[src/rtl/serial_add_ctrl_pkg.sv]
// Shared types and constants for the bit-serial add/subtract controller.
package serial_add_ctrl_pkg;

  localparam int DEFAULT_WIDTH = 8;

  typedef enum logic [1:0] {
    IDLE = 2'd0,
    RUN  = 2'd1,
    DONE = 2'd2
  } state_t;

  // Two's-complement overflow from the carries entering and leaving the MSB.
  function automatic logic ovf_of(input logic carry_into_msb, input logic carry_out_msb);
    return carry_into_msb ^ carry_out_msb;
  endfunction

endpackage

[src/rtl/serial_add_ctrl_if.sv]
// Request/result bundle between a requester and the serial adder controller.
interface serial_add_ctrl_if #(
  parameter int WIDTH = serial_add_ctrl_pkg::DEFAULT_WIDTH
);

  logic             start;
  logic             sub;
  logic             cin;
  logic [WIDTH-1:0] op_a;
  logic [WIDTH-1:0] op_b;
  logic             busy;
  logic             done;
  logic [WIDTH-1:0] sum;
  logic             cout;
  logic             ovf;

  modport master (
    output start, sub, cin, op_a, op_b,
    input  busy, done, sum, cout, ovf
  );

  modport slave (
    input  start, sub, cin, op_a, op_b,
    output busy, done, sum, cout, ovf
  );

endinterface

[src/rtl/serial_add_ctrl_pfa_cell.sv]
// One-bit partial full adder: sum plus generate/propagate; carry is resolved by the caller.
module pfa_cell (
  input  logic a,
  input  logic b,
  input  logic c,
  output logic s,
  output logic g,
  output logic p
);

  assign s = a ^ b ^ c;
  assign g = a & b;
  assign p = a | b;

endmodule

[src/rtl/serial_add_ctrl.sv]
// Bit-serial add/subtract controller: one operand bit per cycle, LSB first, through a single pfa_cell.
module serial_add_ctrl
  import serial_add_ctrl_pkg::*;
#(
  parameter int WIDTH = DEFAULT_WIDTH
) (
  input  logic               clk,
  input  logic               rst_n,
  serial_add_ctrl_if.slave   bus
);

  localparam int                CNT_W    = $clog2(WIDTH);
  localparam logic [CNT_W-1:0]  CNT_LAST = CNT_W'(WIDTH - 1);

  state_t             r_state;
  logic [CNT_W-1:0]   r_cnt;
  logic               r_carry;
  logic               r_sub;
  logic [WIDTH-1:0]   r_a;
  logic [WIDTH-1:0]   r_b;
  logic [WIDTH-2:0]   r_acc;
  logic [WIDTH-1:0]   r_sum;
  logic               r_cout;
  logic               r_ovf;
  logic               r_busy;
  logic               r_done;

  logic               w_b_eff;
  logic               w_s;
  logic               w_g;
  logic               w_p;
  logic               w_c_next;
  logic               w_last;
  logic [WIDTH-1:0]   w_acc_next;

  // Subtraction feeds the inverted B bit; the +1 comes from the initial carry.
  assign w_b_eff    = r_b[0] ^ r_sub;
  assign w_c_next   = w_g | (w_p & r_carry);
  assign w_last     = (r_cnt == CNT_LAST);
  assign w_acc_next = {w_s, r_acc};

  pfa_cell u_cell (
    .a (r_a[0]),
    .b (w_b_eff),
    .c (r_carry),
    .s (w_s),
    .g (w_g),
    .p (w_p)
  );

  // Controller FSM with operand/result datapath and registered status outputs.
  always_ff @(posedge clk or negedge rst_n) begin
    if (!rst_n) begin
      r_state <= IDLE;
      r_cnt   <= {CNT_W{1'b0}};
      r_carry <= 1'b0;
      r_sub   <= 1'b0;
      r_a     <= {WIDTH{1'b0}};
      r_b     <= {WIDTH{1'b0}};
      r_acc   <= {(WIDTH-1){1'b0}};
      r_sum   <= {WIDTH{1'b0}};
      r_cout  <= 1'b0;
      r_ovf   <= 1'b0;
      r_busy  <= 1'b0;
      r_done  <= 1'b0;
    end else begin
      case (r_state)
        IDLE, DONE: begin
          r_done <= 1'b0;
          if (bus.start) begin
            r_a     <= bus.op_a;
            r_b     <= bus.op_b;
            r_sub   <= bus.sub;
            r_carry <= bus.sub ? 1'b1 : bus.cin;
            r_cnt   <= {CNT_W{1'b0}};
            r_acc   <= {(WIDTH-1){1'b0}};
            r_busy  <= 1'b1;
            r_state <= RUN;
          end else begin
            r_busy  <= 1'b0;
            r_state <= IDLE;
          end
        end
        RUN: begin
          r_a     <= {1'b0, r_a[WIDTH-1:1]};
          r_b     <= {1'b0, r_b[WIDTH-1:1]};
          r_acc   <= w_acc_next[WIDTH-1:1];
          r_carry <= w_c_next;
          // Results are published only on the final bit so sum stays stable while shifting.
          if (w_last) begin
            r_sum   <= w_acc_next;
            r_cout  <= w_c_next;
            r_ovf   <= ovf_of(r_carry, w_c_next);
            r_cnt   <= {CNT_W{1'b0}};
            r_busy  <= 1'b0;
            r_done  <= 1'b1;
            r_state <= DONE;
          end else begin
            r_cnt   <= r_cnt + CNT_W'(1);
            r_busy  <= 1'b1;
            r_done  <= 1'b0;
            r_state <= RUN;
          end
        end
        default: begin
          r_cnt   <= {CNT_W{1'b0}};
          r_busy  <= 1'b0;
          r_done  <= 1'b0;
          r_state <= IDLE;
        end
      endcase
    end
  end

  assign bus.busy = r_busy;
  assign bus.done = r_done;
  assign bus.sum  = r_sum;
  assign bus.cout = r_cout;
  assign bus.ovf  = r_ovf;

endmodule
[src/flat_wrapper.sv]
// flat-port wrapper written by rule: the top's interface ports become plain ports
module serial_add_ctrl_flat import serial_add_ctrl_pkg::*;
#(
  parameter int WIDTH = DEFAULT_WIDTH
)
  (clk, rst_n, bus_start, bus_sub, bus_cin, bus_op_a, bus_op_b, bus_busy, bus_done, bus_sum, bus_cout, bus_ovf);
  serial_add_ctrl_if #(.WIDTH(WIDTH)) bus_i ();
  input  logic clk;
  input  logic rst_n;
  input wire logic [$bits(bus_i.start)-1:0] bus_start;
  input wire logic [$bits(bus_i.sub)-1:0] bus_sub;
  input wire logic [$bits(bus_i.cin)-1:0] bus_cin;
  input wire logic [$bits(bus_i.op_a)-1:0] bus_op_a;
  input wire logic [$bits(bus_i.op_b)-1:0] bus_op_b;
  output wire logic [$bits(bus_i.busy)-1:0] bus_busy;
  output wire logic [$bits(bus_i.done)-1:0] bus_done;
  output wire logic [$bits(bus_i.sum)-1:0] bus_sum;
  output wire logic [$bits(bus_i.cout)-1:0] bus_cout;
  output wire logic [$bits(bus_i.ovf)-1:0] bus_ovf;
  assign bus_i.start = bus_start;
  assign bus_i.sub = bus_sub;
  assign bus_i.cin = bus_cin;
  assign bus_i.op_a = bus_op_a;
  assign bus_i.op_b = bus_op_b;
  assign bus_busy = bus_i.busy;
  assign bus_done = bus_i.done;
  assign bus_sum = bus_i.sum;
  assign bus_cout = bus_i.cout;
  assign bus_ovf = bus_i.ovf;
  serial_add_ctrl #(.WIDTH(WIDTH)) u_core (.clk(clk), .rst_n(rst_n), .bus(bus_i));
endmodule
[config.mk]
export PLATFORM = asap7
export DESIGN_NAME = serial_add_ctrl_flat
export DESIGN_NICKNAME = d
export VERILOG_FILES = /design/src/rtl/serial_add_ctrl_pkg.sv /design/src/rtl/serial_add_ctrl_if.sv /design/src/rtl/serial_add_ctrl_pfa_cell.sv /design/src/rtl/serial_add_ctrl.sv /design/src/flat_wrapper.sv
export SDC_FILE = /design/constraint.sdc
export NUM_CORES = 1
export LEC_CHECK = 0
export BUFFER_PORTS_ARGS = -buffer_cell BUFx2_ASAP7_75t_R
export CAP_MARGIN = 10
export CORE_MARGIN = 1.5
export CORE_UTILIZATION = 50
export CORNER = BC
export DETAILED_ROUTE_END_ITERATION = 10
export PLACE_DENSITY = 0.74
export RECOVER_POWER = 25
export SYNTH_ARGS = -nofsm -noshare
export SYNTH_HDL_FRONTEND = slang
export SYNTH_SLANG_ARGS = --single-unit
[constraint.sdc]
# times in ps, capacitances in fF
create_clock -name clk -period 200 [get_ports clk]
set_clock_uncertainty 10 [all_clocks]
set_input_delay 20 -clock clk [delete_from_list [all_inputs] [get_ports clk]]
set_output_delay 20 -clock clk [all_outputs]
set_load 5 [all_outputs]
-- After elaboration in Yosys (flattened, before gate mapping)
Index checks and enable logic that the tools add are counted.
W data, S select, Z words.
- register bits: 42
- memories: 0
- memory bits (read-only): 0
- output and inout bits: 12
- latch bits: 0
- input bits: 21
- logic and storage cells: 51
- RAM bits: 0
- bitwise logic cells: 8
- divide/modulo/power cells: 0
- shift-type cells: 0
- add/sub/neg operators: 1
- reduce and logical (&&, ||, !) cells: 6
- magnitude comparators: 0
- $mul: 0
- multiplexer cells: 20
- eq/ne operators: 4
- operators by type and width (operator ; number):
    $pmux W8 S2 ; 2
    $mux W8 ; 2
    $pmux W7 S2 ; 1
    $mux W1 ; 7
    $mux W7 ; 1
    $mux W3 ; 2
    $pmux W3 S2 ; 1
    $reduce_and A2 Y1 ; 3
    $pmux W1 S2 ; 2
    $pmux W2 S2 ; 1
    $xor A1 B1 Y1 ; 4
    $add A3 B1 Y3 const B ; 1
    $eq A3 B3 Y1 const B ; 1
    $and A1 B1 Y1 ; 2
    $eq A2 B1 Y1 const B ; 1
    $eq A2 B2 Y1 const B ; 1
    $logic_not A2 Y1 ; 1
    $mux W2 ; 1
    $ne A2 B2 Y1 const B ; 1
    $or A1 B1 Y1 ; 2
    $reduce_bool A2 Y1 ; 1
    $reduce_or A2 Y1 ; 1

-- Longest topological paths before layout
- depth after elaboration: 5
- depth in mapped cells: 6
- gate-level depth less buffers: 5

-- By module
From an unflattened synthesis, not the netlist that was laid out.
- cell total of the unflattened synthesis: 171
- area, all modules: 27.935 um^2
- modules (own cells, without submodules) (module ; cells an instance ; seq. area each (um^2) ; times used ; area each (um^2)):
    serial_add_ctrl ; 167 ; 15.163 ; 1 ; 27.381
    pfa_cell ; 4 ; 0.000 ; 1 ; 0.554

-- Least setup slack after synthesis
No wires, ideal clock.
- path type: register to register
- start: register, netlist name u_core.bus.done
- end: register u_core.r_a[6]
- clock period less this slack: 173.7 ps
- data arrival time: 148.8 ps
- stages on the path, launching flop included: 5
- buffers on the path: 1
- slack: 26.3 ps
- required time: 175.1 ps
- library setup time: 14.9 ps
- cells stage by stage: DFFASRHQNx1 > INVx1 > OA21x2 > BUFx3 > AO221x1
- RTL lines (what ; line ; text):
    end signal, assigned ; serial_add_ctrl.sv:58 ; r_a <= {WIDTH{1'b0}};
    end signal, assigned ; serial_add_ctrl.sv:71 ; r_a <= bus.op_a;
    end signal, assigned ; serial_add_ctrl.sv:85 ; r_a <= {1'b0, r_a[WIDTH-1:1]};
    end, declared ; serial_add_ctrl.sv:19 ; logic [WIDTH-1:0] r_a;

-- Final worst setup path
- start: register u_core.r_b[0]
- end: register u_core.r_ovf (netlist: u_core.bus.ovf)
- longest elaborated chain between the ends: 5
- elaborated cells on any way between the ends: 6
- classes of those cells: 6 x bitwise
- ends and longest elaborated chain (what ; line ; text):
    start, declared ; serial_add_ctrl.sv:20 ; logic [WIDTH-1:0] r_b;
    start signal, assigned ; serial_add_ctrl.sv:59 ; r_b <= {WIDTH{1'b0}};
    start signal, assigned ; serial_add_ctrl.sv:72 ; r_b <= bus.op_b;
    start signal, assigned ; serial_add_ctrl.sv:86 ; r_b <= {1'b0, r_b[WIDTH-1:1]};
    $xor A1 B1 Y1 * ; serial_add_ctrl.sv:37 ; assign w_b_eff = r_b[0] ^ r_sub;
    $or A1 B1 Y1 ; serial_add_ctrl_pfa_cell.sv:13 ; assign p = a | b;
    $and A1 B1 Y1 ; serial_add_ctrl.sv:38 ; assign w_c_next = w_g | (w_p & r_carry);
    $or A1 B1 Y1 * ; serial_add_ctrl.sv:38 ;
    $xor A1 B1 Y1 * ; serial_add_ctrl_pkg.sv:14 ; return carry_into_msb ^ carry_out_msb;
    end signal, assigned ; serial_add_ctrl.sv:93 ; r_ovf <= ovf_of(r_carry, w_c_next);
    end, declared ; serial_add_ctrl.sv:24 ; logic r_ovf;
Mark *: on every way between the ends. The rest lies on a longest branch, timed or not.
A chain may end at the register's enable or synchronous reset.

==> impl_metrics.json <==
{
  "grt_use_total_pct": 5.71,
  "htree_levels": 2,
  "n_antenna_cell": 0,
  "routed_wirelength_um": 504,
  "cp_slowest_cell": "DFFASRHQNx1",
  "start_util_pct": 51.3,
  "grt_pass1_vias": 1873,
  "area_growth_syn_to_layout_pct": 27.7,
  "vias_per_cell": 6.07,
  "clkTransAtPathRegs_ps": 25,
  "worst_hold_slack_ps": 1.54,
  "cts_made_buffers": 5,
  "rows": 27,
  "num_vias": 1979,
  "period_needed_ps": 182,
  "grt_pass1_wl_um": 819,
  "final-setup-viol-count": 0,
  "synth_seq_area_share_pct": 54.4,
  "fin_setup_tns_ps": 0,
  "detail-route-antenna-nets": 0,
  "grt_max_degree": 41,
  "worst_slew_pin_slew_ps": 125,
  "critPathKind": "reg2reg",
  "start_kind": "flop",
  "max_freq_mhz": 5510,
  "fin_nets": 293,
  "maxSlewHeadroom_pct": 61.0,
  "crit_chain": "XOR2x2, FAx1, XOR2x2, OR4x2, OA21x2",
  "io_buffers": 32,
  "dp_hpwl_um": 351,
  "power_density_mw_per_mm2": 42400,
  "ios": 33,
  "cap_violations": 0,
  "period_share_pct": 90.8,
  "die_w_um": 10.5,
  "outcome": "finished clean",
  "avgSynthCellArea_um2": 0.162,
  "crit_path_max_fanout": 3,
  "dr.pass1.iters": 4,
  "fillers": 295,
  "tritoncts": "built",
  "post_drt_wl_per_cell_um": 1.55,
  "dieArea_um2": 110,
  "syn_inst": 172,
  "cts-root-buf": "BUFx2",
  "ys_types": 27,
  "netlist_area_um2": 27.9,
  "cts.sinks": 40,
  "required_ps": 217,
  "hp-class": "in2async",
  "drv_slew": 0,
  "crit_arrival_ps": 198,
  "crit_top_cell": "XOR2x2",
  "leakage_nw": 14.5,
  "core_um2": 54.3,
  "clock_path_buffers": 2,
  "drive_above_1_share_pct": 33.1,
  "finalHoldViolCount": 0,
  "rsz0062_at_grt": "false",
  "place_congestion": 0.503,
  "ys_ff_latch": 40,
  "cpPeakStageDelay_ps": 49,
  "clk_latency_ps": 39,
  "end_kind": "flop",
  "ir_worst_vdd_mv": 8.80,
  "grt_overflow": 0,
  "critPathBufInv": 0,
  "drtIter0Drc": 73,
  "cp_top_family": "XOR/XNOR gates",
  "post-route-drc-count": 0,
  "fp.dieH_um": 10.5,
  "ys_warn_count": 1
}
-- power breakdown --
group / switching (W) / total (W) / leakage, nW / internal [W]
clock network: 0.0000927 / 0.000162 / 0.457 / 0.0000688
registers: 0.0000955 / 0.000598 / 4.57 / 0.000502
logic: 0.000415 / 0.000751 / 9.48 / 0.000336
-- stage by stage --
step | worst slack (ps) | total power [W] | cell area, µm² | util [%] | std cells
finish | 18.5 | 0.00151 | 35.6 | 65.5 | 326
global route | 13.9 | 0.00156 | 35.6 | 65.5 | 326
CTS | 17.9 | 0.00151 | 35.6 | 65.5 | 326
detailed placement | 21.8 | 0.00133 | 33.0 | 60.7 | 292
global placement | 22.3 | 0.00132 | 33.0 | 60.7 | 292
floorplan | 26.3 | 0.00123 | 29.6 | - | 211
-- Yosys cell counts --
master,instances,share of area [%]
INVx8,1,0.52
DFFASRHQNx1,40,54
BUFx3,3,0.94
OA21x2,4,1.5
NAND2x1,3,0.94
OR3x1,2,0.63
AO31x2,1,0.84
TIEHIx1,1,0.16
FAx1,1,0.73
NOR3x1,1,0.58
XOR2x2,3,1.7
AO21x1,3,0.94
OA211x2,1,0.42
OAI22x1,7,3.7
BUFx6f,3,1.6
INVx1,33,5.2
INVx2,1,0.21
OA31x2,1,0.78
AO221x1,15,7.8
AOI21x1,9,3.8
AND2x2,3,0.94
BUFx2,7,1.8
NOR2x1,1,0.31
OR4x2,1,0.42
AND3x1,15,4.7
AO32x1,3,1.3
AND4x1,9,3.3
-- worst register-to-register path, delay by kind of cell, from the launching register on --
family | cells | stage delay (ps)
xor+xnor | 2 | 58
compound gates | 1 | 15
flops | 1 | 49
simple gates | 1 | 13
fa+ha+maj | 1 | 25
-- path summary, 6_finish.rpt --
path	start	to	slack, ps	cells after the start
max	u_core.r_b[0]	u_core.bus.ovf	18	5
min	rst_n	u_core.r_a[4]	2	2
max reg2reg	u_core.r_b[0]	u_core.bus.ovf	18	5
min reg2reg	u_core.bus.sum[4]	u_core.bus.sum[4]	30	1
max in group asynchronous	rst_n	u_core.r_acc[5]	153	2
min in group clk	bus_start	u_core.r_b[0]	2	3
-- logic make-up after synthesis --
logic type,share of synthesized area (%)
buffers and inverters,10.2
AO/OA/AOI/OAI,21.0
flip-flops,54.4
AND/OR/NAND/NOR,11.8
XOR/XNOR,1.73
adder cells (fa/ha/maj),0.732
other,0.157
-- flip-flops by register name, indices dropped and copies added, names as in the netlist --
register         flops
u_core.r_carry       1
u_core.bus.ovf       1
u_core.bus.done      1
u_core.r_a           8
u_core.bus.sum       8
u_core.r_sub         1
u_core.r_state       1
u_core.r_acc         7
u_core.r_b           8
u_core.bus.cout      1
u_core.r_cnt         3
-- area by class of cell --
class	instances	area (µm²)	share of cell area [%]
clock buffer	8	0.685	1.92
inverter	35	1.65	4.63
multi-input combinational	83	9.83	27.6
sequential	40	15.2	42.6
tap	54	1.57	4.42
tie	40	1.75	4.91
timing repair buffer	66	4.96	13.9
-- routing by layer --
layer  vias to the layer above  wire length, µm  track usage, %
M2                        1064              180            12.6
M4                          29               55            1.97
M7                           -                0               0
M3                         136              238            10.9
M1                         750                -               -
M5                           0               29            2.61
M6                           0                0               0
-- layout by cell type, fill, tap and decap left out, drive strengths merged --
cell,instances
AND2,3
AND3,15
AND4,9
AO21,3
AO221,15
AO31,1
AO32,3
AOI21,9
BUF,74
DFFASRHQN,40
FA,1
INV,35
NAND2,3
NOR2,1
NOR3,1
OA21,4
OA211,1
OA31,1
OAI22,7
OR3,2
OR4,1
TIEHI,40
XOR2,3
-- repair_timing --
item | in CTS | in global routing
hold endpoints to repair | 58 | 0
gates resized for setup | 0 | 0
hold buffers | 24 | 0
setup endpoints to repair | 1 | 0
setup buffers | 2 | 0
Note: power is estimated with default switching activity, not from simulation.
